### config.mk
export PLATFORM = ihp-sg13g2
export DESIGN_NAME = vscale_tohost_mailbox
export DESIGN_NICKNAME = d
export VERILOG_FILES = /design/src/rtl/vscale_mailbox_pkg.sv /design/src/rtl/vscale_mailbox_fifo.sv /design/src/rtl/vscale_tohost_mailbox.sv
export SDC_FILE = /design/constraint.sdc
export NUM_CORES = 1
export LEC_CHECK = 0
export BUFFER_PORTS_ARGS = -buffer_cell sg13g2_buf_2
export CAP_MARGIN = 40
export CELL_PAD_IN_SITES_DETAIL_PLACEMENT = 2
export CELL_PAD_IN_SITES_GLOBAL_PLACEMENT = 2
export CORE_MARGIN = 20
export CORE_UTILIZATION = 41
export CTS_BUF_LIST = sg13g2_buf_2 sg13g2_buf_4 sg13g2_buf_8
export DETAILED_ROUTE_END_ITERATION = 10
export PLACE_DENSITY_LB_ADDON = 0.1
export SLEW_MARGIN = 5
export SYNTH_ARGS = -nofsm -noshare
export SYNTH_HDL_FRONTEND = slang
export SYNTH_SLANG_ARGS = --single-unit
### constraint.sdc
create_clock -name clk -period 2.45 [get_ports clk]
set_clock_uncertainty 0.15 [all_clocks]
set_input_delay 0.6125 -clock clk [delete_from_list [all_inputs] [get_ports clk]]
set_output_delay 0.6125 -clock clk [all_outputs]
set_load 0.1 [all_outputs]
### src/rtl/vscale_mailbox_pkg.sv
// Shared constants and types for the vscale tohost/fromhost mailbox.
package vscale_mailbox_pkg;

    localparam logic [31:0] MBX_TOHOST_ADDR   = 32'h0000_1000;
    localparam logic [31:0] MBX_FROMHOST_ADDR = 32'h0000_1040;
    localparam int unsigned MBX_FIFO_DEPTH    = 4;
    localparam int unsigned TEST_CODE_W       = 31;

    typedef logic [TEST_CODE_W-1:0] test_code_t;

    // Word returned by a core load of the tohost address.
    typedef struct packed {
        logic [27:0] rsvd;
        logic [3:0]  count;
    } tohost_status_t;

    function automatic logic [31:0] status_word(input logic [3:0] count);
        tohost_status_t s;
        s.rsvd  = '0;
        s.count = count;
        return s;
    endfunction

endpackage

### src/rtl/vscale_mailbox_fifo.sv
// Synchronous FIFO with registered count/full/empty; DEPTH must be a power of two.
module vscale_mailbox_fifo #(
    parameter int unsigned DEPTH = 4,
    parameter int unsigned WIDTH = 32
) (
    input  logic                   clk,
    input  logic                   reset,
    input  logic                   push,
    input  logic [WIDTH-1:0]       push_data,
    input  logic                   pop,
    output logic [WIDTH-1:0]       head,
    output logic [$clog2(DEPTH):0] count,
    output logic                   full,
    output logic                   empty
);
    localparam int unsigned AW = $clog2(DEPTH);
    localparam int unsigned CW = AW + 1;

    logic [WIDTH-1:0] mem [DEPTH];
    logic [AW-1:0]    wr_ptr;
    logic [AW-1:0]    rd_ptr;
    logic             do_push_c;
    logic             do_pop_c;
    logic [CW-1:0]    count_next_c;

    // A push into a full FIFO is accepted only when the head leaves in the same cycle.
    assign do_pop_c  = pop & ~empty;
    assign do_push_c = push & (~full | do_pop_c);
    assign head      = empty ? '0 : mem[rd_ptr];

    always_comb begin
        count_next_c = count;
        if (do_push_c & ~do_pop_c) begin
            count_next_c = count + CW'(1);
        end else if (do_pop_c & ~do_push_c) begin
            count_next_c = count - CW'(1);
        end
    end

    always_ff @(posedge clk) begin
        if (reset) begin
            wr_ptr <= '0;
            rd_ptr <= '0;
            count  <= '0;
            full   <= 1'b0;
            empty  <= 1'b1;
        end else begin
            if (do_push_c) wr_ptr <= wr_ptr + AW'(1);
            if (do_pop_c)  rd_ptr <= rd_ptr + AW'(1);
            count <= count_next_c;
            full  <= (count_next_c == CW'(DEPTH));
            empty <= (count_next_c == '0);
        end
    end

    always_ff @(posedge clk) begin
        if (do_push_c) mem[wr_ptr] <= push_data;
    end

endmodule

### src/rtl/vscale_tohost_mailbox.sv
// Host mailbox on the vscale dmem port: tohost FIFO, pass/fail status, fromhost word.
// Optional cycle-count timeout enabled by defining VSCALE_MAILBOX_TIMEOUT_EN.
module vscale_tohost_mailbox
    import vscale_mailbox_pkg::*;
#(
    parameter logic [31:0] TOHOST_ADDR    = MBX_TOHOST_ADDR,
    parameter logic [31:0] FROMHOST_ADDR  = MBX_FROMHOST_ADDR,
    parameter int unsigned FIFO_DEPTH     = MBX_FIFO_DEPTH,
    parameter logic [63:0] TIMEOUT_CYCLES = 64'd0
) (
    input  logic        clk,
    input  logic        reset,
    input  logic        dmem_en,
    input  logic        dmem_wen,
    input  logic [31:0] dmem_addr,
    input  logic [31:0] dmem_wdata_delayed,
    output logic [31:0] dmem_rdata,
    output logic        dmem_hit,
    output logic        dmem_stall,
    output logic        tohost_valid,
    input  logic        tohost_ready,
    output logic [31:0] tohost_data,
    input  logic        fromhost_valid,
    output logic        fromhost_ready,
    input  logic [31:0] fromhost_data,
    output logic        test_done,
    output logic        test_pass,
    output test_code_t  test_code,
    output logic        test_timeout
);
    localparam int unsigned CW = $clog2(FIFO_DEPTH) + 1;

    logic          addr_tohost_c;
    logic          addr_fromhost_c;
    logic          hit_c;
    logic          pend_push_c;
    logic          push_c;
    logic          fh_clear_c;
    logic          fh_write_c;
    logic          dp_tohost;
    logic          dp_wen;
    logic [31:0]   fh_data;
    logic [31:0]   rdata_next_c;
    logic [CW-1:0] fifo_count;
    logic          fifo_full;
    logic          fifo_empty;

    assign addr_tohost_c   = (dmem_addr == TOHOST_ADDR);
    assign addr_fromhost_c = (dmem_addr == FROMHOST_ADDR);

    // A tohost store in its data phase will occupy a slot before the next one can land.
    assign pend_push_c = dmem_hit & dp_tohost & dp_wen;
    assign dmem_stall  = dmem_en & dmem_wen & addr_tohost_c &
                         (fifo_full | (pend_push_c & (fifo_count == CW'(FIFO_DEPTH - 1))));
    assign hit_c       = dmem_en & (addr_tohost_c | addr_fromhost_c) & ~dmem_stall;

    assign push_c      = pend_push_c & (dmem_wdata_delayed != 32'd0);
    assign fh_clear_c  = dmem_hit & ~dp_tohost & dp_wen;
    assign fh_write_c  = fromhost_valid & fromhost_ready;

    vscale_mailbox_fifo #(
        .DEPTH (FIFO_DEPTH),
        .WIDTH (32)
    ) u_fifo (
        .clk       (clk),
        .reset     (reset),
        .push      (push_c),
        .push_data (dmem_wdata_delayed),
        .pop       (tohost_ready),
        .head      (tohost_data),
        .count     (fifo_count),
        .full      (fifo_full),
        .empty     (fifo_empty)
    );

    assign tohost_valid = ~fifo_empty;

    // Load data is captured at the address phase and presented in the data phase.
    always_comb begin
        rdata_next_c = '0;
        if (hit_c & ~dmem_wen) begin
            if (addr_tohost_c) begin
                rdata_next_c = status_word(4'(fifo_count));
            end else begin
                rdata_next_c = {fh_data[31:1], fh_data[0] & ~fromhost_ready};
            end
        end
    end

    always_ff @(posedge clk) begin
        if (reset) begin
            dmem_hit   <= 1'b0;
            dp_tohost  <= 1'b0;
            dp_wen     <= 1'b0;
            dmem_rdata <= '0;
        end else begin
            dmem_hit   <= hit_c;
            dp_tohost  <= addr_tohost_c;
            dp_wen     <= dmem_wen;
            dmem_rdata <= rdata_next_c;
        end
    end

    // Fromhost register; a harness write beats a simultaneous core clear.
    always_ff @(posedge clk) begin
        if (reset) begin
            fromhost_ready <= 1'b1;
            fh_data        <= '0;
        end else if (fh_write_c) begin
            fromhost_ready <= 1'b0;
            fh_data        <= fromhost_data;
        end else if (fh_clear_c) begin
            fromhost_ready <= 1'b1;
        end
    end

`ifdef VSCALE_MAILBOX_TIMEOUT_EN
    logic [63:0] cycle_count;
    logic [63:0] cycle_next_c;
    logic        timeout_hit_c;

    // Compare the count this edge produces so the flag lands on cycle TIMEOUT_CYCLES+1.
    assign cycle_next_c  = cycle_count + 64'd1;
    assign timeout_hit_c = (TIMEOUT_CYCLES != 64'd0) && (cycle_next_c > TIMEOUT_CYCLES);

    always_ff @(posedge clk) begin
        if (reset) begin
            cycle_count  <= '0;
            test_timeout <= 1'b0;
        end else begin
            cycle_count <= cycle_next_c;
            if (~test_done & ~push_c & timeout_hit_c) test_timeout <= 1'b1;
        end
    end
`else
    assign test_timeout = 1'b0 & (|TIMEOUT_CYCLES);
`endif

    // First nonzero tohost value (or a timeout) decides the result.
    always_ff @(posedge clk) begin
        if (reset) begin
            test_done <= 1'b0;
            test_pass <= 1'b0;
            test_code <= '0;
        end else if (~test_done) begin
            if (push_c) begin
                test_done <= 1'b1;
                test_pass <= (dmem_wdata_delayed == 32'd1);
                test_code <= test_code_t'(dmem_wdata_delayed[31:1]);
            end
`ifdef VSCALE_MAILBOX_TIMEOUT_EN
            else if (timeout_hit_c) begin
                test_done <= 1'b1;
                test_pass <= 1'b0;
                test_code <= '0;
            end
`endif
        end
    end

endmodule

### ihp-sg13g2_excerpts/config.mk
# From ihp-sg13g2/config.mk (excerpt)
# The design's config.mk overrides what is set with ?=.
export DONT_USE_CELLS += \
sg13g2_lgcp_1 \
sg13g2_sighold \
sg13g2_slgcp_1 \
sg13g2_dfrbp_2
export IO_PLACER_V ?= Metal2
export IO_PLACER_H ?= Metal3
export CORE_MARGIN ?= 17.5
export PLACE_DENSITY ?= 0.65
export MIN_ROUTING_LAYER    ?= Metal2
export MAX_ROUTING_LAYER    ?= Metal5
### ihp-sg13g2_excerpts/tech.lef
# From ihp-sg13g2/lef/sg13g2_tech.lef (excerpt)
LAYER Metal2
  TYPE ROUTING ;
  DIRECTION VERTICAL ;
  PITCH 0.48 ;
  WIDTH 0.20 ;
END Metal2
LAYER Metal3
  TYPE ROUTING ;
  DIRECTION HORIZONTAL ;
  PITCH 0.42 ;
  WIDTH 0.20 ;
END Metal3
LAYER Metal4
  TYPE ROUTING ;
  DIRECTION VERTICAL ;
  PITCH 0.48 ;
  WIDTH 0.20 ;
END Metal4
LAYER Metal5
  TYPE ROUTING ;
  DIRECTION HORIZONTAL ;
  PITCH 0.42 ;
  WIDTH 0.20 ;
END Metal5
# From ihp-sg13g2/lef/sg13g2_stdcell.lef (excerpt)
SITE CoreSite
  CLASS CORE ;
  SIZE 0.48 BY 3.78 ;
END CoreSite
### ihp-sg13g2_excerpts/setRC.tcl
# From ihp-sg13g2/setRC.tcl (excerpt)
# kohm/um and pF/um, for estimates until the routed wires are extracted.
set_layer_rc -layer Metal2 -resistance 2.53519E-03 -capacitance 1.69121E-04
set_layer_rc -layer Metal3 -resistance 1.54329E-03 -capacitance 1.82832E-04
set_layer_rc -layer Metal4 -resistance 6.31424E-04 -capacitance 1.66454E-04
set_layer_rc -layer Metal5 -resistance 6.84051E-04 -capacitance 8.57431E-05
set_wire_rc -signal -resistance 2.07259E-03 -capacitance 1.73072E-04
set_wire_rc -clock -resistance 2.48603E-03 -capacitance 1.44812E-04
### ihp-sg13g2_excerpts/cells.lib
/* Excerpt of the cell library that the flow read, with its values unchanged. It holds, for a
   selection of cell families, the type with the most instances after synthesis (run 1). Some cells
   of the worst setup path after synthesis (run 1) are included. Delay tables are given for some
   arcs of that path, cut to the rows and columns near its slews and loads. The other tables are
   samples, cut to their first index points. Other cells, attributes and tables are omitted. */
/* ihp-sg13g2/lib/sg13g2_stdcell_typ_1p20V_25C.lib */
library (sg13g2_stdcell_typ_1p20V_25C) {
  delay_model : table_lookup;
  capacitive_load_unit (1,pf);
  leakage_power_unit : "1pW";
  time_unit : "1ns";
  voltage_unit : "1V";
  input_threshold_pct_fall : 50;
  input_threshold_pct_rise : 50;
  nom_temperature : 25;
  nom_voltage : 1.2;
  output_threshold_pct_fall : 50;
  output_threshold_pct_rise : 50;
  slew_lower_threshold_pct_fall : 20;
  slew_lower_threshold_pct_rise : 20;
  slew_upper_threshold_pct_fall : 80;
  slew_upper_threshold_pct_rise : 80;
  operating_conditions (sg13g2_stdcell_typ_1p20V_25C) {
    process : 1;
    temperature : 25;
    voltage : 1.2;
  }
  lu_table_template (TIMING_DELAY_7x7ds1) {
    variable_1 : input_net_transition;
    variable_2 : total_output_net_capacitance;
  }
  power_lut_template (passive_POWER_7x1ds1) {
    variable_1 : input_transition_time;
  }
  cell (sg13g2_a21oi_1) {
    area : 9.072;
    cell_leakage_power : 114.477;
    pin (Y) {
      direction : "output";
      function : "!((A1*A2)+B1)";
      max_capacitance : 0.3;
    }
    pin (A1) {
      direction : "input";
      capacitance : 0.00301392;
      rise_capacitance : 0.00298592;
      fall_capacitance : 0.00304192;
    }
    pin (A2) {
      direction : "input";
      capacitance : 0.00304949;
      rise_capacitance : 0.00309582;
      fall_capacitance : 0.00300316;
    }
    pin (B1) {
      direction : "input";
      capacitance : 0.00287829;
      rise_capacitance : 0.0029488;
      fall_capacitance : 0.00280779;
    }
  }
  cell (sg13g2_dfrbpq_1) {
    area : 48.9888;
    cell_leakage_power : 510.516;
    pin (Q) {
      direction : "output";
      function : "IQ";
      max_capacitance : 0.3;
    }
    pin (CLK) {
      direction : "input";
      capacitance : 0.00276968;
      rise_capacitance : 0.00296935;
      fall_capacitance : 0.00253673;
      internal_power () {
        rise_power (passive_POWER_7x1ds1) {
          index_1 ("0.0186, 0.0966");
          values ( \
            "0.0110468, 0.0106605" \
          );
        }
      }
    }
    pin (D) {
      direction : "input";
      capacitance : 0.00141962;
      rise_capacitance : 0.00140953;
      fall_capacitance : 0.00142972;
    }
    pin (RESET_B) {
      direction : "input";
      capacitance : 0.00508666;
      rise_capacitance : 0.00509659;
      fall_capacitance : 0.00507838;
    }
    ff (IQ,IQN) {
      clear : "RESET_B'";
      clocked_on : "CLK";
      next_state : "D";
    }
  }
  cell (sg13g2_mux2_1) {
    area : 18.144;
    cell_leakage_power : 246.339;
    pin (X) {
      direction : "output";
      function : "(!S*A0)+(S*A1)";
      max_capacitance : 0.3;
    }
    pin (A0) {
      direction : "input";
      capacitance : 0.00278055;
      rise_capacitance : 0.00282301;
      fall_capacitance : 0.00273808;
    }
    pin (A1) {
      direction : "input";
      capacitance : 0.00288461;
      rise_capacitance : 0.0029269;
      fall_capacitance : 0.00284232;
    }
    pin (S) {
      direction : "input";
      capacitance : 0.00505031;
      rise_capacitance : 0.00509659;
      fall_capacitance : 0.00500403;
    }
  }
  cell (sg13g2_nand2_1) {
    area : 7.2576;
    cell_leakage_power : 81.2456;
    pin (Y) {
      direction : "output";
      function : "!(A*B)";
      max_capacitance : 0.3;
    }
    pin (A) {
      direction : "input";
      capacitance : 0.00288593;
      rise_capacitance : 0.00292764;
      fall_capacitance : 0.00284422;
    }
    pin (B) {
      direction : "input";
      capacitance : 0.00297812;
      rise_capacitance : 0.00309603;
      fall_capacitance : 0.0028602;
    }
  }
  cell (sg13g2_nand4_1) {
    area : 10.8864;
    pin (Y) {
      direction : "output";
      function : "!(A*B*C*D)";
      max_capacitance : 0.3;
      timing () {
        related_pin : "D";
        timing_sense : negative_unate;
        timing_type : combinational;
        cell_fall (TIMING_DELAY_7x7ds1) {
          index_1 ("0.0966, 0.174");
          index_2 ("0.001, 0.0234");
          values ( \
            "0.108794, 0.289985", \
            "0.1265, 0.313436" \
          );
        }
      }
    }
    pin (A) {
      direction : "input";
      capacitance : 0.00287103;
      rise_capacitance : 0.00290247;
      fall_capacitance : 0.00283958;
    }
    pin (B) {
      direction : "input";
      capacitance : 0.00301034;
      rise_capacitance : 0.00310698;
      fall_capacitance : 0.00291369;
    }
    pin (C) {
      direction : "input";
      capacitance : 0.00302907;
      rise_capacitance : 0.00313842;
      fall_capacitance : 0.00291972;
    }
    pin (D) {
      direction : "input";
      capacitance : 0.00299934;
      rise_capacitance : 0.00312127;
      fall_capacitance : 0.00287742;
    }
  }
  cell (sg13g2_nor2_1) {
    area : 7.2576;
    pin (Y) {
      direction : "output";
      function : "!(A+B)";
      max_capacitance : 0.3;
      timing () {
        related_pin : "B";
        timing_sense : negative_unate;
        timing_type : combinational;
        cell_rise (TIMING_DELAY_7x7ds1) {
          index_1 ("0.0186, 0.0966, 0.174");
          index_2 ("0.0648, 0.108, 0.18");
          values ( \
            "0.406183, 0.654438, 1.06774", \
            "0.442158, 0.690831, 1.10461", \
            "0.476635, 0.725244, 1.14" \
          );
        }
      }
    }
    pin (A) {
      direction : "input";
      capacitance : 0.00304068;
      rise_capacitance : 0.00301218;
      fall_capacitance : 0.00306918;
    }
    pin (B) {
      direction : "input";
      capacitance : 0.00291906;
      rise_capacitance : 0.00299277;
      fall_capacitance : 0.00284534;
    }
  }
  cell (sg13g2_nor4_1) {
    area : 10.8864;
    pin (Y) {
      direction : "output";
      function : "!(A+B+C+D)";
      max_capacitance : 0.3;
      timing () {
        related_pin : "A";
        timing_sense : negative_unate;
        timing_type : combinational;
        cell_rise (TIMING_DELAY_7x7ds1) {
          index_1 ("0.0186, 0.0966");
          index_2 ("0.001, 0.0234, 0.039");
          values ( \
            "0.11587, 0.382602, 0.56597", \
            "0.141161, 0.408673, 0.592505" \
          );
        }
      }
    }
    pin (A) {
      direction : "input";
      capacitance : 0.00298675;
      rise_capacitance : 0.0029524;
      fall_capacitance : 0.00302109;
    }
    pin (B) {
      direction : "input";
      capacitance : 0.003003;
      rise_capacitance : 0.00299387;
      fall_capacitance : 0.00301212;
    }
    pin (C) {
      direction : "input";
      capacitance : 0.00297233;
      rise_capacitance : 0.00298617;
      fall_capacitance : 0.00295848;
    }
    pin (D) {
      direction : "input";
      capacitance : 0.00283259;
      rise_capacitance : 0.00292446;
      fall_capacitance : 0.00274073;
    }
  }
  cell (sg13g2_or4_1) {
    area : 14.5152;
    pin (X) {
      direction : "output";
      function : "(A+B+C+D)";
      max_capacitance : 0.3;
      timing () {
        related_pin : "B";
        timing_sense : positive_unate;
        timing_type : combinational;
        cell_fall (TIMING_DELAY_7x7ds1) {
          index_1 ("0.0966, 0.174");
          index_2 ("0.001, 0.0234, 0.039");
          values ( \
            "0.207851, 0.294941, 0.336359", \
            "0.227657, 0.315357, 0.35701" \
          );
        }
      }
    }
    pin (A) {
      direction : "input";
      capacitance : 0.00258785;
      rise_capacitance : 0.00260102;
      fall_capacitance : 0.00257468;
    }
    pin (B) {
      direction : "input";
      capacitance : 0.00249715;
      rise_capacitance : 0.00253225;
      fall_capacitance : 0.00246206;
    }
    pin (C) {
      direction : "input";
      capacitance : 0.00246439;
      rise_capacitance : 0.00251537;
      fall_capacitance : 0.00241342;
    }
    pin (D) {
      direction : "input";
      capacitance : 0.00238229;
      rise_capacitance : 0.00248657;
      fall_capacitance : 0.00227801;
    }
  }
}
### The excerpt's cells in the synthesized netlist (run 1)

Cells by type:

| cell type | count | area of all instances (µm²) |
|---|---|---|
| dfrbpq_1 | 240 | 11757.3 |
| mux2_1 | 132 | 2395.0 |
| nand2_1 | 104 | 754.8 |
| a21oi_1 | 72 | 653.2 |
| nor4_1 | 18 | 196.0 |
| nor2_1 | 14 | 101.6 |
| nand4_1 | 3 | 32.7 |
| or4_1 | 1 | 14.5 |
| types not in the excerpt (28) | 270 | 3714.1 |
| total | 854 | 19619.1 |

### Slew, load and delay along the worst setup path after synthesis (run 1)

OpenSTA, ideal clock, no wires.

| launch | value |
|---|---|
| path kind | input -> output |
| input arrival | 0.6125 ns |

Arc by arc:

| cell type | pins | edge in and out | input slew (ns) | fanout | load (pF) | cell delay (ns) |
|---|---|---|---|---|---|---|
| nor4_1 | A->Y | fall->rise | 0.0000 | 1 | 0.0031 | 0.1351 |
| nand4_1 | D->Y | rise->fall | 0.1148 | 2 | 0.0055 | 0.1494 |
| or4_1 | B->X | fall->fall | 0.1094 | 3 | 0.0111 | 0.2504 |
| nor2_1 | B->Y | fall->rise | 0.0680 | 1 | 0.1000 | 0.6315 |

| at the end point | value |
|---|---|
| arrival time | 1.7789 ns |
| required time | 1.6875 ns |
| path slack | -0.0914 ns |

==> results_dict.tcl, run 1 <==
set metrics [dict create \
    status "completed" \
    worst_slack_ns 0.09750 \
    viasPerCell 5.234 \
    ys.flop_type "dfrbpq_1" \
    nWellTaps 0 \
    tns_ns 0 \
    intPower_w 0.006771 \
    syn_area_per_cell_um2 22.97 \
    start_util 0.4169 \
    maxCapViolCount 0 \
    cts_tree "built" \
    route.detailed.drc 0 \
    critPathMaxFanout 3 \
    io_buffers 202 \
    fin_crit_ns 2.353 \
    cp.required_ns 1.69 \
    wire_per_inst_um 30.14 \
    yosysSeqAreaShare 0.5993 \
    cts_sinks 240 \
    power.leakage_nw 1537 \
    synth_area_leaders "dfrbpq_1 (60%), mux2_1 (12%), mux4_1 (6.2%)" \
    fp.dieH_um 258.8 \
    yosys.area.top_type_share 0.5993 \
    synth_seq_cells 240 \
    criticalPathCategory "in -> out" \
    grt_pass1_wl_mm 60.88 \
    vias 7035 \
    clock_latency_ns 0.28 \
    final_core_utilization 0.5126 \
    p_sw_w 0.001235 \
    cts_setup_buffers 0 \
    drive_gt1_frac 0.2091 \
    synthToLayoutAreaGrowth_pct 22.94 \
    hold_path_end "dmem_rdata[23]" \
    finalWeightedCongestion 0.5753 \
    gr-usage-all-layers 0.07966 \
    fp.dieArea_um2 66950 \
    synth-warning-count 1 \
    power.density_nw_per_um2 332.0 \
    cts_root_buf "buf_8" \
    first_pass_iters 4 \
    wl_mm 40.51 \
    postCtsHoldBufs 0 \
    numCtsBuffers 39 \
    grt_util_metal3 0.1323 \
    grt_overflow 0 \
    worst_slew_pin_slew_ns 0.3809 \
    p_comb_frac 0.049 \
    hold_class "reg -> reg" \
    core_um2 47060 \
    p_sw_frac 0.1542 \
    reg2reg_depth 6 \
    antenna_found_initial 0 \
    drv_slew 0 \
    holdWs_ns 0.1128 \
    r2r-end "u_fifo.mem[2][23]" \
    synth_cell_types 36 \
    hold-path-cell-count 1 \
    worstSetupStartpointType "input pin" \
    hold_viol 0 \
    slew_headroom 0.8481 \
    placementRows 57 \
    endpoint_kind "output pin" \
    nNetsFinal 1446 \
    yosys.area.top_type "dfrbpq_1" \
    ios 204 \
    min_from "fh_data[23]" \
    grt_busiest_layer "Metal2" \
    htree_levels 3 \
    rsz0062_at_grt "no" \
    drtIter0Drc 223 \
    grt_util_metal4 0.0009787 \
    finalSetupViolations 0 \
    dieWidth_um 258.8 \
    syn-cell-area_um2 19620 \
    clock_path_buffers 3 \
    synth_cells 854 \
    ant_nets 0 \
    timing.rr.start "dmem_hit" \
    dp_hpwl_mm 32.15 \
    max_freq_mhz 425.1 \
    drv_fanout 0 \
    clk_pin_slew_ns 0.03 \
    antennaDiodeCount 0 \
    gr-usage-metal2 0.1912 \
    p_clk_frac 0.278 \
    dp_slack_ns -0.06390 \
    peakVddDrop_mv 10.05 \
    dp.cells 1303 \
    worstPathArrival_ns 1.59 \
    grt_pass1_vias 8248 \
    finalNonFillerCells 1344 \
    period_share 0.9602 \
    grt_start_max_net_pins 9 \
    r2r_slack_ns 0.67 \
    pwr-share-seq 0.673 \
]
layout by cell type, fill, tap and decap left out, types with 7 or more instances in the layout:
master,netlist,final
buf_8,10,54
inv_1,8,8
a21oi_1,72,72
nand2b_1,35,35
nor2_1,14,13
buf_1,36,59
and2_1,69,69
buf_4,19,12
mux4_1,32,32
nand2_1,104,104
dfrbpq_1,240,240
nor4_1,18,18
tiehi,1,240
mux2_1,132,132
nor2b_1,7,7
buf_2,14,207
sequential cells by signal, indices dropped and copies added (netlist names), named ones only:
register and flops:
dp_wen 1, dp_tohost 1, dmem_rdata 32, u_fifo.rd_ptr 2
fh_data 32, u_fifo.full 1, u_fifo.count 3, test_pass 1
u_fifo.wr_ptr 2, test_done 1, u_fifo.mem 128, dmem_hit 1
test_code 31, fromhost_ready 1, u_fifo.empty 1
worst max-delay path: stages:
cell and delay (ns):
buf_2 0.06, nor4_1 0.18, nand4_1 0.20, or4_1 0.30
nor2_2 0.07, buf_4 0.17
synthesized netlist by cell type, drive strengths merged, types with 2 or more instances:
cell type	instances
a21oi	72
and2	69
and3	3
buf	82
dfrbpq	240
inv	9
mux2	132
mux4	32
nand2	104
nand2b	36
nand3	6
nand4	3
nor2	15
nor2b	7
nor3	8
nor4	19
o21ai	6
xnor2	2
through the flow:
step	instance area (um2)	power (W)
2_1_floorplan	21360	0.005711
3_3_place_gp	23150	0.005823
3_5_place_dp	23150	0.005832
4_1_cts	24120	0.008058
5_1_grt	24120	0.008240
6_report	24120	0.008008
worst max-delay path by stage:
| stage | startpoint | to | slack, ns | depth (start not counted) |
|---|---|---|---|---|
| floorplan | dmem_addr[29] | dmem_stall | 0.18 | 4 |
| detailed placement | dmem_wdata_delayed[13] | test_code[19] | -0.06 | 11 |
| CTS | dmem_addr[27] | dmem_stall | 0.02 | 6 |
| global placement | dmem_wdata_delayed[13] | test_code[19] | -0.006 | 11 |
| finish | dmem_addr[27] | dmem_stall | 0.1 | 6 |
| global route | flip-flop | tohost_data[14] | 0.008 | 4 |
metal layers:
layer / part of all wire / vias to the layer above / wire length, um
Metal5: 0 / - / 0
Metal1: - / 3895 / -
Metal2: 0.54 / 3124 / 21980
Metal4: 0.0037 / 0 / 150
Metal3: 0.45 / 16 / 18380
power groups by stage:
| stage | combinational (W) | clock (W) | sequential (W) |
|---|---|---|---|
| 2_1_floorplan | 0.000282 | 0 | 0.00543 |
| 3_3_place_gp | 0.000384 | 0 | 0.00544 |
| 3_5_place_dp | 0.000391 | 0 | 0.00544 |
| 4_1_cts | 0.000393 | 0.00228 | 0.00539 |
| 5_1_grt | 0.000435 | 0.00242 | 0.00539 |
| 6_report | 0.000393 | 0.00223 | 0.00539 |
kinds of logic after synthesis:
| family | after synthesis | synth area share |
|---|---|---|
| xor gates and xnor gates | 3 | 0.002220 |
| DFF | 240 | 0.5993 |
| AOI/OAI and AO/OA | 80 | 0.03745 |
| muxes | 164 | 0.1842 |
| buffers and inverters | 91 | 0.05540 |
| and+or+nand+nor | 274 | 0.1207 |
| other | 2 | 0.0007399 |
what timing repair did:
item                       CTS  global route
hold endpoints to repair     0             0
resized for setup            0             1
setup endpoints to repair    0             1
final cells by class:
class	instances	area (um2)
Sequential cell	240	11760
Clock buffer	41	967.1
Tie cell	241	1749
Inverter	9	50.80
Timing Repair Buffer	292	2832
Multi-Input combinational cell	521	6764
Fill cell	2838	22940
Power figures use the tool's default switching activity.
==> run 2: changes to the inputs <==
--- a/config.mk
+++ b/config.mk
@@ -5,13 +5,15 @@
 export SDC_FILE = /design/constraint.sdc
 export NUM_CORES = 1
 export LEC_CHECK = 0
+export ABC_AREA = 1
 export BUFFER_PORTS_ARGS = -buffer_cell sg13g2_buf_2
 export CAP_MARGIN = 40
 export CELL_PAD_IN_SITES_DETAIL_PLACEMENT = 2
 export CELL_PAD_IN_SITES_GLOBAL_PLACEMENT = 2
 export CORE_MARGIN = 20
-export CORE_UTILIZATION = 41
+export CORE_UTILIZATION = 39
 export CTS_BUF_LIST = sg13g2_buf_2 sg13g2_buf_4 sg13g2_buf_8
+export CTS_CLUSTER_DIAMETER = 150
 export DETAILED_ROUTE_END_ITERATION = 10
 export PLACE_DENSITY_LB_ADDON = 0.1
 export SLEW_MARGIN = 5
==> run 2 against run 1 <==
Fmax shrank 0.39%. Setup slack lost 0.0093 ns. Combinational power grew to 3.2 times the previous value. Cell count is 28% higher.
==> results_dict.tcl, run 2 <==
set metrics [dict create \
    critical_path.top_delay_family "simple AND/OR/NAND/NOR gates" \
    r2r_slack_ns 0.65 \
    finalSetupViolations 0 \
    numCtsBuffers 39 \
    yosysSeqAreaShare 0.5686 \
    tns_ns 0 \
    slew_headroom 0.8441 \
    yosys.area.top_type_share 0.5686 \
    place_area_um2 24630 \
    first_pass_iters 4 \
    wire_per_inst_um 27.85 \
    grt_pass1_wl_mm 72.46 \
    synth_commonest_cells "dfrbpq_1 (240), o21ai_1 (194), inv_1 (142)" \
    syn-cell-area_um2 20680 \
    crit_top_cell "buf_2" \
    timing.rr.start "u_fifo.empty" \
    criticalPathCategory "in -> out" \
    fp.dieH_um 270.3 \
    htree_levels 3 \
    peakVddDrop_mv 6.794 \
    max_freq_mhz 423.4 \
    synth_seq_cells 240 \
    hold_viol 0 \
    fp.dieArea_um2 73040 \
    viasPerCell 5.226 \
    antenna_found_initial 0 \
    placementRows 60 \
    min_from "u_fifo.mem[0][29]" \
    period_share 0.9640 \
    critPathMaxFanout 2 \
    top_register "u_fifo.mem" \
    power.leakage_nw 1745 \
    ant_nets 0 \
    synth_area_leaders "dfrbpq_1 (57%), o21ai_1 (8.5%), a21oi_1 (5.9%)" \
    worst_slew_pin_slew_ns 0.3910 \
    yosysMostFrequentCell "dfrbpq_1" \
    grt_overflow 0 \
    drive_gt1_frac 0.2309 \
    gr-usage-all-layers 0.08549 \
    cp.required_ns 1.69 \
    fin_area_um2 25590 \
    cts_setup_buffers 0 \
    fillers 3400 \
    antennaDiodeCount 0 \
    status "completed" \
    wl_metal2_mm 26.68 \
    hold_class "reg -> reg" \
    cts_sinks 240 \
    top_regs "u_fifo.mem x128, dmem_rdata x32, fh_data x32" \
    finalWeightedCongestion 0.5819 \
    synthToLayoutAreaGrowth_pct 23.78 \
    vias 9009 \
    grt_start_max_net_pins 9 \
    synth_cell_types 32 \
    largest_register_ffs 128 \
    cts_tree "built" \
    crit_slowest_cell "buf_2" \
    path_cells "buf_2, nor4_1, nand4_1, or2_1, nand2b_2, nor2_2, buf_2" \
    hold_path_end "u_fifo.mem[0][29]" \
    drv_slew 0 \
    nNetsFinal 1826 \
    grt_pass1_vias 10160 \
    maxCapViolCount 0 \
    worstPathArrival_ns 1.60 \
    clock_path_buffers 3 \
    rsz0062_at_grt "no" \
    metal3WireLength_mm 21.03 \
    endpoint_kind "output pin" \
    cp.depth 7 \
    route.detailed.drc 0 \
    hold-path-cell-count 2 \
    synth_cells 1196 \
    cts_root_buf "buf_8" \
    io_buffers 202 \
    fin_crit_ns 2.362 \
    critPathMaxStageDelay_ns 0.22 \
    worst-path-buf-inv 2 \
    power.density_nw_per_um2 348.9 \
    drv_fanout 0 \
    clk_pin_slew_ns 0.03 \
    synth-warning-count 1 \
    clock_latency_ns 0.28 \
    reg2reg_depth 11 \
    yosys.area.top_type "dfrbpq_1" \
    dieWidth_um 270.3 \
    drtIter0Drc 282 \
    start_util 0.3965 \
    r2r-end "u_fifo.mem[3][16]" \
    final_cell_mix "dfrbpq_1 (240), tiehi (240), buf_2 (207)" \
    nWellTaps 0 \
    core_um2 52150 \
    ys.flop_type "dfrbpq_1" \
    worstSetupStartpointType "input pin" \
    wl_mm 48.01 \
    syn_area_per_cell_um2 17.29 \
    dp_hpwl_mm 38.67 \
    ios 204 \
    wl_metal4_um 301 \
]
## run 2: cell count changes in the layout (fill, tap and decap cells not counted), sizes merged, moves of 12 or more
cell	delta
a21oi	+93
and2	-67
buf	+39
inv	+137
mux2	-132
mux4	-32
nand2	+29
nand2b	+31
nand3	+34
nor2	+54
nor3	+28
nor4	-12
o21ai	+188
## run 2: area by class of cell
class / count / area (um2) / area share
Clock buffer: 41 / 967.1 / 0.03779
Tie cell: 241 / 1749 / 0.06834
Sequential cell: 240 / 11760 / 0.4594
Inverter: 146 / 805.6 / 0.03148
Timing Repair Buffer: 331 / 3456 / 0.1350
Multi-Input combinational cell: 725 / 6858 / 0.2680
## run 2: kinds of logic after synthesis
logic type      count (synthesis)  share of synthesized area
simple gates                  365                     0.1654
compound gates                359                     0.1654
flops                         240                     0.5686
xor+xnor                        1                  0.0007020
other cells                     2                  0.0007020
buf+inv                       229                    0.09916
## run 2: timing repair
item,CTS,global route
resized for setup,0,1
endpoints found under the setup margin,0,3
hold buffers,0,0
## run 2: worst min-delay path, delay by kind of cell, from the launching register on
family	cells	cell delay (ns)
AO/OA/AOI/OAI	1	0.04
flip-flops	1	0.18
AND/OR/NAND/NOR	1	0.04
## run 2: layer usage
| metal | GRT usage | share of wire | vias to the layer above |
|---|---|---|---|
| Metal4 | 0 | 0.0063 | 0 |
| Metal3 | 0.1363 | 0.44 | 40 |
| Metal2 | 0.2138 | 0.56 | 4054 |
| Metal1 | - | - | 4915 |
| Metal5 | 0 | 0 | - |
## run 2: how the worst max path moves through the flow
stage,startpoint,end,slack (ns)
finish,dmem_addr[14],dmem_stall,0.09
global route,flip-flop,tohost_data[8],0.01
CTS,flip-flop,tohost_data[17],0.06
detailed placement,dmem_addr[14],dmem_stall,0.09
global placement,dmem_addr[14],dmem_stall,0.12
floorplan,dmem_addr[14],dmem_stall,0.21
## run 2: per-stage QoR
step                hold slack, ns  cells  worst slack, ns  power [W]    util
finish                      0.1372   1724          0.08818   0.008930  0.4908
global route                0.1477   1724          0.01476   0.009229  0.4908
CTS                         0.1397   1724          0.06366   0.008996  0.4908
detailed placement          0.1261   1683          0.09058   0.006743  0.4722
global placement            0.1192   1683           0.1207   0.006729  0.4722
floorplan                   0.1083   1435           0.2127   0.006242       -
## run 2: report_power, final
group / total, W / switching [W] / internal [W]
registers: 0.00544 / 0.0000434 / 0.00540
logic: 0.00124 / 0.000857 / 0.000384
clock network: 0.00225 / 0.00101 / 0.00123
total: 0.00893 / 0.00191 / 0.00702
==> run 3: changes to the inputs <==
--- a/config.mk
+++ b/config.mk
@@ -16,6 +16,7 @@
 export CTS_CLUSTER_DIAMETER = 150
 export DETAILED_ROUTE_END_ITERATION = 10
 export PLACE_DENSITY_LB_ADDON = 0.1
+export SETUP_SLACK_MARGIN = 0.4
 export SLEW_MARGIN = 5
 export SYNTH_ARGS = -nofsm -noshare
 export SYNTH_HDL_FRONTEND = slang
==> run 3 against run 2 <==
Flip-flop and latch count is the same. First-iteration DRC count shrank 8.9%. Sequential share of layout area shrank 1.5 points. Design area grew 3.3%. Cell count grew 1.8%. Count of clock-buffer cells in the layout is the same. Largest cell class unchanged. Clock power is essentially flat.
==> results_dict.tcl, run 3 (same netlist as run 2, synthesis figures left out) <==
set metrics [dict create \
    finalNonFillerCells 1755 \
    final_core_utilization 0.5071 \
    power.total_w 0.009044 \
    clk_pin_slew_ns 0.03 \
    wire_per_inst_um 28.33 \
    drive_gt1_frac 0.2678 \
    critPathMaxStageDelay_ns 0.15 \
    regArea_um2 11760 \
    dp_slack_ns -0.0008608 \
    finalWeightedCongestion 0.5902 \
    antennaDiodeCount 0 \
    holdWs_ns 0.1368 \
    cp.required_ns 2.44 \
    core_um2 52150 \
    top_regs "u_fifo.mem x128, dmem_rdata x32, fh_data x32" \
    ant_nets 0 \
    endpoint_kind "flip-flop" \
    cts_root_buf "buf_8" \
    io_buffers 202 \
    power.leakage_nw 1710 \
    dp.cells 1691 \
    grt_overflow 0 \
    dieWidth_um 270.3 \
    nNetsFinal 1857 \
    worstSetupStartpointType "input pin" \
    htree_levels 3 \
    worstPathArrival_ns 2.27 \
    worst-path-buf-inv 13 \
    top_register "u_fifo.mem" \
    hold_class "reg -> reg" \
    r2r_slack_ns 0.82 \
    placementRows 60 \
    mostFrequentLayoutCell "tiehi" \
    peakVddDrop_mv 6.505 \
    clock_latency_ns 0.28 \
    period_share 0.9289 \
    postCtsHoldBufs 0 \
    cts_sinks 240 \
    fillers 3343 \
    grt_pass1_wl_mm 75.15 \
    drv_slew 0 \
    rsz0062_at_grt "yes" \
    power.density_nw_per_um2 342.0 \
    vias 9106 \
    status "completed" \
    gr-usage-all-layers 0.08876 \
    maxCapViolCount 0 \
    largest_register_ffs 128 \
    fin_crit_ns 2.276 \
    synthToLayoutAreaGrowth_pct 27.89 \
    path_cells "buf_8, nor4_2, nand4_1, buf_1, buf_1, buf_1, buf_1, buf_1, buf_1, buf_1, buf_2, buf_8, buf_8, nor3_2, and2_2, nand2_2, buf_8, buf_16, nor3_2" \
    viasPerCell 5.189 \
    critPathMaxFanout 8 \
    first_pass_iters 4 \
    drv_fanout 0 \
    nWellTaps 0 \
    dp_hpwl_mm 39.55 \
    crit_top_cell "buf_1" \
    start_util 0.3965 \
    fp.dieArea_um2 73040 \
    hold_viol 0 \
    wl_mm 49.73 \
    slew_headroom 0.8279 \
    worst_slack_ns 0.1741 \
    max_freq_mhz 439.4 \
    final_cell_mix "tiehi (240), dfrbpq_1 (239), o21ai_1 (194)" \
    route.detailed.drc 0 \
    criticalPathCategory "in -> reg" \
    clock_path_buffers 3 \
    worst_slew_pin_slew_ns 0.4315 \
    critical_path.top_delay_family "buffers and inverters" \
    numCtsBuffers 39 \
    multi_input_area_um2 7076 \
    crit_slowest_cell "nor4_2" \
    antenna_found_initial 0 \
    grt_start_max_net_pins 9 \
    cts_tree "built" \
    ios 204 \
    finalSetupViolations 0 \
    fp.dieH_um 270.3 \
    drtIter0Drc 257 \
    grt_pass1_vias 10430 \
]
## run 3: cell types whose count changed in the layout (fill, tap and decap cells not counted), moves of 2 or more
cell / previous run / this run
a21oi_1: 135 / 101
a21oi_2: 30 / 64
buf_16: 12 / 2
buf_2: 207 / 189
buf_4: 8 / 26
buf_8: 51 / 92
inv_1: 142 / 140
nor3_1: 8 / 5
nor3_2: 28 / 31
## run 3: layout make-up
cell class,instances,share of cell area
tie,241,0.06615
sequential,240,0.4447
clock buffer,41,0.03657
timing repair buffer,362,0.1538
inverter,146,0.03115
multi-input combinational,725,0.2676
## run 3: final timing paths
kind,from,to,cells after the start
setup / recovery,dmem_addr[14],dmem_rdata[21],19
setup reg to reg,dmem_hit,u_fifo.mem[3][8],11
hold reg to reg,fh_data[18],dmem_rdata[18],2
hold / removal,fh_data[18],dmem_rdata[18],2
## run 3: what timing repair did
item,in CTS,in global routing
setup endpoints to repair,33,91
gates resized for setup,88,72
pin swaps,2,16
setup buffers,13,10
## run 3: stage by stage
step                        TNS [ns]  area [um2]
after floorplan                    0       22580
after global routing               0       26440
after global placement             0       24340
after detailed placement  -0.0008608       24340
after CTS                          0       25930
final                              0       26440
## run 3: report_power, final
| part | internal, W | switching [W] |
|---|---|---|
| logic | 0.000453 | 0.000919 |
| registers | 0.00540 | 0.0000304 |
| clock network | 0.00123 | 0.00101 |
| total | 0.00709 | 0.00196 |
## run 3: routing by layer
layer | routed length (um) | vias to the layer above | share of wire | global-route usage
Metal2 | 28210 | 4102 | 0.57 | 0.2235
Metal1 | - | 4976 | - | -
Metal5 | 113 | - | 0.0023 | 0
Metal3 | 21240 | 26 | 0.43 | 0.1403
Metal4 | 163 | 2 | 0.0033 | 0
## run 3: worst reg2reg max path, delay by kind of cell, from the launching register on
family | cells | stage delay (ns)
simple gates | 6 | 0.68
buf+inv | 4 | 0.44
flops | 1 | 0.19
compound gates | 1 | 0.05
